<file path="config.mk">
export PLATFORM = asap7
export DESIGN_NAME = mmu_decode
export DESIGN_NICKNAME = d
export VERILOG_FILES = /design/src/rtl/mmu_pkg.sv /design/src/rtl/mmu_pagetable.sv /design/src/rtl/mmu_decode.sv
export SDC_FILE = /design/constraint.sdc
export NUM_CORES = 1
export LEC_CHECK = 0
export BUFFER_PORTS_ARGS = -buffer_cell BUFx2_ASAP7_75t_R
export CAP_MARGIN = 0
export CORE_ASPECT_RATIO = 1.1
export CORE_MARGIN = 1.5
export CORE_UTILIZATION = 55
export CORNER = BC
export CTS_CLUSTER_DIAMETER = 5
export CTS_CLUSTER_SIZE = 24
export DETAILED_ROUTE_END_ITERATION = 7
export MAX_ROUTING_LAYER = M5
export PLACE_DENSITY = 0.77
export REMOVE_ABC_BUFFERS = 1
export SLEW_MARGIN = 5
export SYNTH_ARGS = -nofsm -noshare
export SYNTH_HDL_FRONTEND = slang
export SYNTH_SLANG_ARGS = --single-unit
</file>
<file path="constraint.sdc">
# times in ps, capacitances in fF
create_clock -name i_eclk -period 480 [get_ports i_eclk]
set_input_delay 48 -clock i_eclk [delete_from_list [all_inputs] [get_ports i_eclk]]
set_output_delay 48 -clock i_eclk [all_outputs]
set_load 0.5 [all_outputs]
</file>
<file path="src/rtl/mmu_pkg.sv">
// mmu_pkg: shared address-map constants for the 6809 MMU and decoder
package mmu_pkg;
    localparam logic [7:0]  FFXX_PAGE = 8'hFF;
    localparam logic [7:0]  FE_PAGE   = 8'hFE;
    localparam logic [3:0]  UART_NIB  = 4'h0;
    localparam logic [3:0]  CF_NIB    = 4'h2;
    localparam logic [3:0]  RTC_NIB   = 4'h4;
    localparam logic [15:0] PTE_BASE  = 16'hFEC0;
    localparam logic [15:0] USERMODE  = 16'hFEFF;
    localparam int          PTE_VALID = 7;
endpackage

</file>
<file path="src/rtl/mmu_pagetable.sv">
// mmu_pagetable: eight 8-bit page table entries, written on E fall, read combinationally
module mmu_pagetable (
    input  logic       clk,
    input  logic       rst_n,
    input  logic       we,
    input  logic [2:0] waddr,
    input  logic [7:0] wdata,
    input  logic [2:0] raddr,
    output logic [7:0] rdata
);
    logic [7:0] pte [8];

    // clear every entry on reset, otherwise store the CPU write on the falling E edge
    always_ff @(negedge clk or negedge rst_n) begin
        if (!rst_n) begin
            for (int i = 0; i < 8; i++) pte[i] <= 8'h00;
        end else if (we) begin
            pte[waddr] <= wdata;
        end
    end

    assign rdata = pte[raddr];
endmodule

</file>
<file path="src/rtl/mmu_decode.sv">
// mmu_decode: 6809 address decoder, chip selects, page translation and kernel/user mode
module mmu_decode
    import mmu_pkg::*;
(
    input  logic        i_eclk,
    input  logic        i_reset_n,
    input  logic        i_rw,
    input  logic [15:0] i_addr,
    input  logic [7:0]  i_data,
    input  logic        i_kmodeset,
    output logic        romcs_n,
    output logic        ramcs_n,
    output logic        uartcs_n,
    output logic        cfcs_n,
    output logic        rtccs_n,
    output logic [5:0]  paddr,
    output logic        pgfault_n,
    output logic        ffxx,
    output logic        kernio,
    output logic        kupper,
    output logic        kernel
);
    logic [7:0] pte;
    logic       pte_we;
    logic       pte_unused;

    assign pte_we = kernel && !i_rw && i_addr[15:3] == PTE_BASE[15:3];

    mmu_pagetable u_pagetable (
        .clk   (i_eclk),
        .rst_n (i_reset_n),
        .we    (pte_we),
        .waddr (i_addr[2:0]),
        .wdata (i_data),
        .raddr (i_addr[15:13]),
        .rdata (pte)
    );

    // vector fetches force kernel mode; touching $FEFF in kernel drops to user mode
    always_ff @(negedge i_eclk or negedge i_reset_n) begin
        if (!i_reset_n) kernel <= 1'b1;
        else if (i_kmodeset) kernel <= 1'b1;
        else if (kernel && i_addr == USERMODE) kernel <= 1'b0;
    end

    assign pte_unused = pte[6];
    assign ffxx      = i_addr[15:8] == FFXX_PAGE;
    assign kernio    = kernel && i_addr[15:8] == FE_PAGE;
    assign kupper    = kernel && i_addr[15];
    assign paddr     = pte[5:0];
    assign pgfault_n = kernel || ffxx || pte[PTE_VALID];
    assign romcs_n   = !(ffxx || (kupper && !kernio));
    assign uartcs_n  = !(kernio && i_addr[7:4] == UART_NIB);
    assign cfcs_n    = !(kernio && i_addr[7:4] == CF_NIB);
    assign rtccs_n   = !(kernio && i_addr[7:4] == RTC_NIB);
    assign ramcs_n   = !(!ffxx && !kupper && pgfault_n);
endmodule

</file>
Yosys cells after proc, flatten, opt, wreduce, memory -nomap -nowiden
Index checks and enable logic that the tools add are counted.
Operators by class
  magnitude comparators: 3
  eq/ne operators: 6
  muxes and demuxes: 8
  bitwise logic cells: 2
  reduce and logical (&&, ||, !) cells: 26
Operator list (number)
  64-bit bitwise mux: 1
  8-bit binary-select mux with 3-bit select: 1
  8-bit demux with 3-bit select: 1
  8-bit two-way mux: 3
  16-bit == test (second input constant): 1
  8-bit == test (second input constant): 2
  13-bit == test (second input constant): 1
  1-bit logical AND: 12
  1-bit logical NOT: 9
  4-bit >= comparator (second input constant): 2
  3-bit inverter with 4-bit output: 2
  4-bit by 2-bit == test with 1-bit output (second input constant): 1
  4-bit by 3-bit == test with 1-bit output (second input constant): 1
  4-bit logical NOT: 1
  4-bit by 1-bit less-than comparator with 1-bit output (second input constant): 1
  1-bit logical OR: 3
  1-bit two-way mux: 2
  2-bit nonzero test: 1
Storage, ports and cells
  bits in registers: 65
  input bits: 28
  output and inout bits: 16
  word-level logic and storage cells: 54

Depth between registers and ports, before layout
Gate-level depths: netlist (run 1).
  depth in word-level cells: 7
  mapped depth: 6
  gate-level depth less buffers: 4

Modules after synthesis
A second synthesis (run 1) with hierarchy kept.
Second synthesis, totals
  cell total of the unflattened synthesis: 373
  area, all modules: 53.552 µm²
Modules (own cells, without submodules)
  mmu_pagetable: instances 1, cells an instance 339, area an instance 49.849 µm², sequential area each 24.261 µm²
  mmu_decode: instances 1, cells an instance 34, area an instance 3.703 µm², sequential area each 0.379 µm²

==> impl_results.md, run 1 <==
* Synth-to-Final Area Change at 20.25%
* R2r worst-path depth at 4
* Lkg Pwr at approximately 0.035 µW
* Htree depth at 3
* Xor/xnor share of the synthesized area at 0
* Io pins at 44
* Slew margin rel. at 0.6413
* # diodes at 0
* Post-synthesis cell type with the largest combined area: DFFASRHQNx1
* Setup crit end: pgfault_n
* First-pass GRT wire length at approximately 1.8 mm
* Worst hold-check path type: reg -> reg
* Final hold violation count at 0
* Max FO, Critical Path at 2
* Post-synthesis adder-cell area fraction at 0
* VDD IR max at just over 0.002 V
* Clock buffer depth at 2
* Vias per inst at roughly 7.1
* Largest net degree at the start of global routing at 57
* WL per Instance at roughly 2 µm
* Port bufs at 42
* Worst Path Required at around 430 ps
* Failing checks: setup timing
* DIE WIDTH at approximately 12 µm
* DRC viols at 0
* Iteration count of the initial detailed-routing pass at 4
* R2R setup slack at 277 ps
* Dominant cells by area after synthesis: DFFASRHQNx1 42%, AOI21x1 13%, AND4x1 12%
* Yosys top cell area share at 0.4209
* Status: finished, violations left
* Unique masters post-synth at 24
* DP Area at 56.57 µm²
* ANT nets after route at 0
* Setup crit end kind: output pin
* Worst slack, placed at roughly 25 ps
* CP arrival at roughly 430 ps
* Synth Area per Inst at ~0.14 µm²
* Final clock skew at around 5.1 ps
* Final Power at 408.0 µW
* Post-layout util at 0.6731
* CP Launch Type: register
* Syn. warnings at 1
* Compound-gate portion of the synthesized area at 0.2238
* Number of global-route vias before repair at about 3900
* Row Count at 37
* Pins Over Slew Limit at 0
* Pwr Density at 6609 nW/µm²
* Dominant synthesized flop cell: DFFASRHQNx1
* Max_cap viols at 0
* Setup TNS Final at -0.7303 ps
* CP max stage delay at roughly 44 ps
* Reg clk slew, reported paths at 10 ps
* RR Startpoint: kernel$_DFFE_NN1P_
* End of the worst register-to-register path: u_pagetable.pte[57]$_DFFE_NN0P_
* Final WS setup at -0.7303 ps
* CTS tree: done
* Critical Path Start: u_pagetable.pte[7]$_DFFE_NN0P_
* Clock sink count at 57
* Setup violations, final at 1
* Routed vias at roughly 4200
* Final Cell Area at roughly 62 µm²
* Cell Area, Synth at 51.34 µm²
* #FFs+latches synth at 57
* Cells after Synth at 370
* Overall die height at around 13 µm
* Core area at 91.71 µm²
* Worst slew pin tran at roughly 110 ps
* Total CTS buffers at 9
* Largest family of logic cells by synthesized area: simple AND/OR/NAND/NOR gates
* Share of layout cells above drive strength 1 at 0.2309
* Post-synth ARST share at 1.000
* Grt ovf at 0
* Top cells by count, synth: 58 x AND4x1, 57 x DFFASRHQNx1, 56 x AOI21x1
* Nets at around 550
* Setup CP Type: reg -> out
* Drt total wl at roughly 1.2 mm
* DP Wirelength at a little under 800 µm
* RSZ-0062 raised after global routing: yes
* Simple-Gate Fraction of Synth Area at 0.2579
* Clock root cell: BUFx2
* DRT iter0 DRCs at ~130
* Tot GR Track Use at 0.1158
* Critical-path top delay cell: DFFASRHQNx1
* Routability Congestion at between 0.5 and 0.6
* Post-synthesis sequential area ratio at 0.4209
* Die area at 160.4 µm²
* Most common cell in the netlist: AND4x1
* Worst path cell trace: NAND2x1 > OA211x2 > OA21x2 > OR4x1 > BUFx3
* Worst-Skew Late Latency at 55 ps
* Starting Density at 0.5598
[layout by cell type (no fill, tap or decap), drive strengths merged]
cell / instances
AOI21: 56
NAND3: 1
AND4: 59
OR5: 11
OR4: 5
INV: 106
OR2: 7
OAI21: 7
AOI22: 1
AND2: 5
OR3: 9
AO21: 7
DFFASRHQN: 57
OA211: 22
AND5: 3
BUF: 72
OA21: 8
NOR2: 2
NAND2: 27
TIEHI: 57
AND3: 2
[sequential cells by signal, summed over array words and instances (netlist names)]
| signal | cells |
|---|---|
| kernel | 1 |
| u_pagetable.pte | 56 |
[power by group]
group / switching (µW) / internal (µW)
Clock: 122 / 83.9
Combinational: 31.0 / 17.4
Sequential: 0.0509 / 154
[metal layers]
metal / up-vias / wire length (µm) / global-route usage
M1: 1579 / - / -
M2: 2281 / 405 / 0.1997
M3: 331 / 582 / 0.1637
M4: 34 / 160 / 0.04041
M5: 0 / 32 / 0.03513
M6: 0 / 0 / -
M7: - / 0 / -
[worst max-delay path: cells and delay by family, from the launching register on]
kind,cells,cell delay [ps]
AOI/OAI and AO/OA,2,47
buffers and inverters,1,13
DFF,1,44
and+or+nand+nor,2,33
[per-stage QoR]
stage,cells,hold slack [ps]
3_5_place_dp,512,39.32
4_1_cts,588,39.40
3_3_place_gp,512,38.82
2_1_floorplan,391,37.62
6_report,598,39.13
5_1_grt,598,40.30
[area by class of cell]
class	count	area [µm²]
well taps	74	2.158
inverters	44	1.925
flip-flops and latches	57	21.61
fillers	505	29.98
multi-input cells	232	24.74
clock inverters	62	2.799
clock buffers	11	1.123
tie cells	57	2.493
repair buffers	61	4.884
[repair_timing]
| action | 4_1_cts | 5_1_grt |
|---|---|---|
| setup buffers | 4 | 10 |
| pin swaps | 1 | 7 |
| hold buffers | 0 | 0 |
| setup endpoints to repair | 1 | 11 |
| resized for setup | 1 | 3 |
| endpoints found under the hold margin | 0 | 0 |
[kinds of logic after synthesis]
family / Yosys count
simple gates: 131
other cells: 1
compound gates: 101
buf+inv: 80
flops: 57
[how the worst min path moves through the flow]
stage / slack (ps) / cells after the start / endpoint / from
after global routing: 40 / 1 / u_pagetable.pte[21]$_DFFE_NN0P_ / u_pagetable.pte[21]$_DFFE_NN0P_
after global placement: 39 / 1 / u_pagetable.pte[45]$_DFFE_NN0P_ / u_pagetable.pte[45]$_DFFE_NN0P_
final: 39 / 1 / u_pagetable.pte[44]$_DFFE_NN0P_ / u_pagetable.pte[44]$_DFFE_NN0P_
after CTS: 39 / 1 / u_pagetable.pte[44]$_DFFE_NN0P_ / u_pagetable.pte[44]$_DFFE_NN0P_
after detailed placement: 39 / 1 / u_pagetable.pte[44]$_DFFE_NN0P_ / u_pagetable.pte[44]$_DFFE_NN0P_
after floorplan: 38 / 1 / u_pagetable.pte[40]$_DFFE_NN0P_ / u_pagetable.pte[40]$_DFFE_NN0P_
No activity file was read; power rests on OpenSTA's default activity.
==> run 2: changes to the inputs <==
==> constraint.sdc (replaced) <==
# times in ps, capacitances in fF
create_clock -name i_eclk -period 620 [get_ports i_eclk]
set_input_delay 62 -clock i_eclk [delete_from_list [all_inputs] [get_ports i_eclk]]
set_output_delay 62 -clock i_eclk [all_outputs]
set_load 0.5 [all_outputs]
==> run 2 against run 1 <==
Against the previous run: clock power fell by 28%; the run now ends clean; highest routed layer unchanged; critical path type unchanged; combinational power is 24% lower; flip-flop and latch count stayed put; non-clock buffer count shrank 15; final cell count decreased by 2.7%.
==> impl_results.md, run 2 (synthesis results as in run 1) <==
* Status: completed
* Reg clk slew, reported paths at 10 ps (about the same)
* Routability Congestion at 0.5682 (-2.0%)
* Pwr Density at 5062 nW/µm² (-23%)
* WL per Instance at 2.038 µm (+3.3%)
* Worst hold-check path type: reg -> reg
* First-pass GRT wire length at 1.886 mm (+2.1%)
* Clock sink count at 57 (unchanged)
* DRC viols at 0 (unchanged)
* Io pins at 44 (unchanged)
* Synth-to-Final Area Change at 17.07%
* ANT nets after route at 0 (unchanged)
* CTS tree: done
* Setup CP Type: reg -> out
* Pins Over Slew Limit at 0 (unchanged)
* Htree depth at 3 (unchanged)
* M3 wire length at 592 µm (+1.7%)
* Area of the multi-input gates at 24.73 µm² (about the same)
* Worst Path Required at 558 ps (+126 ps)
* Hold Buf Count CTS at 0 (unchanged)
* Top Registers: u_pagetable.pte x56, kernel x1
* Routed vias at 4144 (-1.9%)
* Hold Worst Slack at 38.94 ps (-0.1908 ps)
* CP arrival at 508 ps (+75 ps)
* Iteration count of the initial detailed-routing pass at 4 (unchanged)
* # diodes at 0 (unchanged)
* Most frequent cells in the layout: 102 x INVx1, 58 x AND4x1, 57 x DFFASRHQNx1, 57 x TIEHIx1, 56 x AOI21x1
* Setup TNS Final at 0 ps (+0.7303 ps)
* Largest net degree at the start of global routing at 57 (unchanged)
* Wire length on M4 at 168 µm (+5.0%)
* Post-CTS resize count at 0 (-1)
* Total CTS buffers at 9 (unchanged)
* Lkg Pwr at 0.03319 µW (-5.5%)
* Clock root cell: BUFx2
* Drt total wl at 1.186 mm (+0.51%)
* Tot GR Track Use at 0.1192 (+0.003476)
* Starting Density at 0.5598 (unchanged)
* Worst slew pin tran at 136.3 ps (+21.50 ps)
* Number of global-route vias before repair at 3901 (+0.96%)
* Final hold violation count at 0 (unchanged)
* Fill cells at 528 (+4.6%)
* Share of layout cells above drive strength 1 at 0.2067 (-0.02422)
* Top reg by flops: u_pagetable.pte
* Die area at 160.4 µm² (unchanged)
* Overall die height at 13.13 µm (unchanged)
* Dpl cells at 511 (-0.20%)
* Row Count at 37 (unchanged)
* Max FFs per register at 56 (unchanged)
* DIE WIDTH at 12.21 µm (unchanged)
* Most common cell after layout, fill and taps aside: INVx1
* DRT iter0 DRCs at 119 (-11%)
* Max_cap viols at 0 (unchanged)
* Nets at 532 (-2.7%)
* Setup violations, final at 0 (-1)
* Port bufs at 42 (unchanged)
* Slew margin rel. at 0.5741 (-0.06718)
* Worst-Skew Late Latency at 55 ps (about the same)
* Critical-path top delay cell: DFFASRHQNx1
* Finished Layout Cells at 582 (-2.7%)
* Final clock skew at 5.058 ps (-0.07019 ps)
* VDD IR max at 0.001676 V (-19%)
* Worst path cell trace: NAND2x1 > OA211x2 > OA21x2 > OR4x1 > BUFx2
* Grt ovf at 0 (unchanged)
* Max FO, Critical Path at 2 (unchanged)
* Core area at 91.71 µm² (unchanged)
* Setup crit end kind: output pin
* DP Wirelength at 784.2 µm (-0.82%)
* Vias per inst at 7.120 (+0.78%)
* CP Launch Type: register
* Clock buffer depth at 2 (unchanged)
* CP max stage delay at 47 ps (+3 ps)
* Postcts setup bufs at 0 (-4)
* Register Area at 21.61 µm² (unchanged)
* RSZ-0062 raised after global routing: no
* M2 WL at 388 µm (-4.2%)
[run 2: cell type report]
cell class / count / share of cell area
Clock buffer: 10 / 0.01480
Sequential cell: 57 / 0.3595
Timing Repair Buffer: 46 / 0.05774
Clock inverter: 62 / 0.04706
Inverter: 44 / 0.03202
Tie cell: 57 / 0.04148
Multi-Input combinational cell: 232 / 0.4115
Tap cell: 74 / 0.03590
[run 2: metal layers]
layer,track usage,part of all wire,vias to the layer above
M6,-,0,0
M2,0.1936,0.33,2221
M5,0.03637,0.031,0
M7,-,0,-
M3,0.1796,0.50,324
M1,-,-,1548
M4,0.03991,0.14,51
[run 2: critical path: cells and delay by family, from the launching register on]
kind	cells	cell delay [ps]
and+or+nand+nor	2	34
DFF	1	46
buffers and inverters	1	14
AOI/OAI and AO/OA	2	48
[run 2: final timing paths]
kind | start | to | slack [ps] | depth (start not counted)
max in group asynchronous | i_reset_n | u_pagetable.pte[5]$_DFFE_NN0P_ | 202 | 2
setup / recovery | u_pagetable.pte[23]$_DFFE_NN0P_ | pgfault_n | 50 | 5
min in group asynchronous | i_reset_n | u_pagetable.pte[55]$_DFFE_NN0P_ | 343 | 1
setup reg to reg | kernel$_DFFE_NN1P_ | u_pagetable.pte[29]$_DFFE_NN0P_ | 419 | 4
hold reg to reg | u_pagetable.pte[45]$_DFFE_NN0P_ | u_pagetable.pte[45]$_DFFE_NN0P_ | 39 | 1
hold / removal | u_pagetable.pte[45]$_DFFE_NN0P_ | u_pagetable.pte[45]$_DFFE_NN0P_ | 39 | 1
[run 2: per-stage QoR]
| stage | utilization | instance area (µm²) | total power (µW) | setup slack [ps] |
|---|---|---|---|---|
| 6_report | 0.6553 | 60.10 | 304.2 | 50.10 |
| 4_1_cts | 0.6553 | 60.10 | 303.5 | 49.99 |
| 5_1_grt | 0.6553 | 60.10 | 319.1 | 41.91 |
| 2_1_floorplan | - | 50.80 | 169.0 | 49.62 |
| 3_5_place_dp | 0.6153 | 56.42 | 186.0 | 80.71 |
| 3_3_place_gp | 0.6153 | 56.42 | 185.7 | 83.04 |
[run 2: report_power, final]
| part | total, µW | switching [µW] | internal, µW |
|---|---|---|---|
| Combinational | 36.7 | 23.9 | 12.8 |
| Sequential | 119 | 0.0416 | 119 |
| Clock | 148 | 93.6 | 54.5 |
| Total | 304 | 117 | 187 |
==> run 3: changes to the inputs <==
--- a/config.mk
+++ b/config.mk
@@ -7,15 +7,17 @@
 export LEC_CHECK = 0
 export BUFFER_PORTS_ARGS = -buffer_cell BUFx2_ASAP7_75t_R
 export CAP_MARGIN = 0
+export CELL_PAD_IN_SITES_DETAIL_PLACEMENT = 2
+export CELL_PAD_IN_SITES_GLOBAL_PLACEMENT = 2
 export CORE_ASPECT_RATIO = 1.1
 export CORE_MARGIN = 1.5
-export CORE_UTILIZATION = 55
+export CORE_UTILIZATION = 43
 export CORNER = BC
 export CTS_CLUSTER_DIAMETER = 5
 export CTS_CLUSTER_SIZE = 24
 export DETAILED_ROUTE_END_ITERATION = 7
 export MAX_ROUTING_LAYER = M5
-export PLACE_DENSITY = 0.77
+export PLACE_DENSITY_LB_ADDON = 0.1
 export REMOVE_ABC_BUFFERS = 1
 export SLEW_MARGIN = 5
 export SYNTH_ARGS = -nofsm -noshare
==> run 3 against run 2 <==
Against the previous run: clock power increased by 20%; first-iteration DRC count down 61%; highest routed layer unchanged; largest power group unchanged; routed wire length rose by 26%; utilization is 12 points lower; worst hold slack better by 0.45 ps.
==> impl_results.md, run 3 (synthesis results as in run 1) <==
* Final clock skew at 3.147 ps (-1.911 ps)
* Total CTS buffers at 9 (unchanged)
* Largest net degree at the start of global routing at 41 (-28%)
* WL per Instance at 2.519 µm (+24%)
* Finished Layout Cells at 593 (+1.9%)
* Final hold violation count at 0 (unchanged)
* Drt total wl at 1.494 mm (+26%)
* Setup crit end kind: output pin
* Iteration count of the initial detailed-routing pass at 3 (-1)
* Sw power at 122.3 µW (+4.1%)
* Synth-to-Final Area Change at 18.77%
* Worst-Skew Late Latency at 55 ps (about the same)
* Clock sink count at 57 (unchanged)
* DRT iter0 DRCs at 47 (-61%)
* Max FO, Critical Path at 2 (unchanged)
* Number of global-route vias before repair at 4391 (+13%)
* # diodes at 0 (unchanged)
* Row Count at 41 (+11%)
* Worst Hold Depth at 1 (unchanged)
* Combinational share of power at 0.113 (-0.008)
* Seq pwr share at 0.358 (-0.035)
* Core area at 114.8 µm² (+25%)
* Io pins at 44 (unchanged)
* ANT nets after route at 0 (unchanged)
* Worst slew pin tran at 119.8 ps (-16.53 ps)
* R2r worst-path depth at 4 (unchanged)
* Pwr Density at 5484 nW/µm² (+8.3%)
* Post-CTS resize count at 0 (unchanged)
* CP arrival at 508 ps (about the same)
* Setup TNS Final at 0 ps (unchanged)
* R2R setup slack at 415 ps (-5 ps)
* Grt ovf at 0 (unchanged)
* RR Startpoint: kernel$_DFFE_NN1P_
* Top Registers: u_pagetable.pte x56, kernel x1
* Most common cell after layout, fill and taps aside: INVx1
* Pins Over Slew Limit at 0 (unchanged)
* Final Power at 334.4 µW (+9.9%)
* Routed vias at 4260 (+2.8%)
* Dpl cells at 521 (+2.0%)
* Most frequent cells in the layout: 103 x INVx1, 58 x AND4x1, 57 x DFFASRHQNx1, 57 x TIEHIx1, 56 x AOI21x1
* End of the worst register-to-register path: u_pagetable.pte[21]$_DFFE_NN0P_
* DP Wirelength at 996.5 µm (+27%)
* Nets at 534 (+0.38%)
* Routability Congestion at 0.5635 (-0.83%)
* Slew margin rel. at 0.6258 (+0.05167)
* Top reg by flops: u_pagetable.pte
* First-pass GRT wire length at 2.309 mm (+22%)
* CTS tree: done
* Fill cells at 837 (+59%)
* Switching share of total power at 0.3658 (-0.02029)
* Lkg Pwr at 0.03385 µW (+2.0%)
* VDD IR max at 0.002173 V (+30%)
* M2 WL at 533 µm (+37%)
* Wire length on M4 at 135 µm (-20%)
* CP Launch Type: register
* Setup violations, final at 0 (unchanged)
* Max FFs per register at 56 (unchanged)
* Clock root cell: BUFx4
* Hold Buf Count CTS at 0 (unchanged)
* Max_cap viols at 0 (unchanged)
* DIE WIDTH at 13.42 µm (+9.9%)
* Htree depth at 3 (unchanged)
* Worst hold-check path type: reg -> reg
* Postcts setup bufs at 0 (unchanged)
* Die area at 194.0 µm² (+21%)
* RSZ-0062 raised after global routing: no
* Endpoint, Worst Hold: u_pagetable.pte[40]$_DFFE_NN0P_
* Status: completed
* Post-layout util at 0.5313 (-0.1241)
* Reg clk slew, reported paths at 9 ps (about the same)
* Starting Density at 0.4473 (-0.1125)
* Clk pwr share at 0.529 (+0.042)
* M3 wire length at 788 µm (+33%)
* Tot GR Track Use at 0.1233 (+0.004059)
* Worst Path Required at 558 ps (about the same)
* Hold Worst Slack at 39.39 ps (+0.4514 ps)
* Hold_sp: u_pagetable.pte[40]$_DFFE_NN0P_
* Port bufs at 42 (unchanged)
* Overall die height at 14.46 µm (+10%)
* Clock buffer depth at 2 (unchanged)
* Vias per inst at 7.184 (+0.89%)
* DRC viols at 0 (unchanged)
* Pint at 212.0 µW (+14%)
* Share of layout cells above drive strength 1 at 0.2094 (+0.002700)
* Setup CP Type: reg -> out
-- run 3: cell count changes in the layout (fill, tap and decap cells not counted), sizes merged --
| cell | before | now |
|---|---|---|
| BUF | 56 | 59 |
-- run 3: worst max path at each step --
stage / cells after the start / endpoint / slack (ps) / start
2_1_floorplan: 4 / u_pagetable.pte[16]$_DFFE_NN0P_ / 50 / i_addr[11]
4_1_cts: 5 / pgfault_n / 50 / u_pagetable.pte[7]$_DFFE_NN0P_
6_report: 5 / pgfault_n / 50 / u_pagetable.pte[7]$_DFFE_NN0P_
3_5_place_dp: 5 / u_pagetable.pte[21]$_DFFE_NN0P_ / 68 / i_addr[13]
3_3_place_gp: 5 / u_pagetable.pte[39]$_DFFE_NN0P_ / 74 / i_addr[13]
5_1_grt: 5 / pgfault_n / 44 / u_pagetable.pte[7]$_DFFE_NN0P_
-- run 3: layout make-up --
cell class,count,area [µm²],area share
Multi-Input combinational cell,232,24.73,0.4055
Sequential cell,57,21.61,0.3544
Timing Repair Buffer,48,3.645,0.05978
Clock inverter,62,2.799,0.04591
Tie cell,57,2.493,0.04089
Tap cell,82,2.391,0.03922
Inverter,44,1.925,0.03156
Clock buffer,11,1.385,0.02272
-- run 3: power groups by stage --
| stage | clock, µW | sequential [µW] | combinational [µW] |
|---|---|---|---|
| 2_1_floorplan | 27.9 | 122 | 19.5 |
| 3_3_place_gp | 27.9 | 122 | 36.9 |
| 3_5_place_dp | 27.9 | 122 | 37.3 |
| 4_1_cts | 178 | 120 | 37.4 |
| 5_1_grt | 191 | 119 | 39.7 |
| 6_report | 177 | 120 | 37.8 |
-- run 3: stage by stage --
stage / setup slack, ps / area [µm²]
after floorplan: 49.62 / 50.80
after global placement: 73.65 / 56.83
after detailed placement: 67.99 / 56.83
after CTS: 50.10 / 60.97
after global routing: 44.06 / 60.97
final: 50.38 / 60.97
-- run 3: worst max-delay path, stage by stage, from the launching register on --
cell         delay, ps
DFFASRHQNx1         46
NAND2x1              7
OA211x2             27
OA21x2              21
OR4x1               26
BUFx2               14
-- run 3: metal layers --
metal	track usage	part of all wire
M4	0.03469	0.090
M3	0.2042	0.53
M7	-	0
M2	0.1906	0.36
M6	-	0
M5	0.02959	0.024
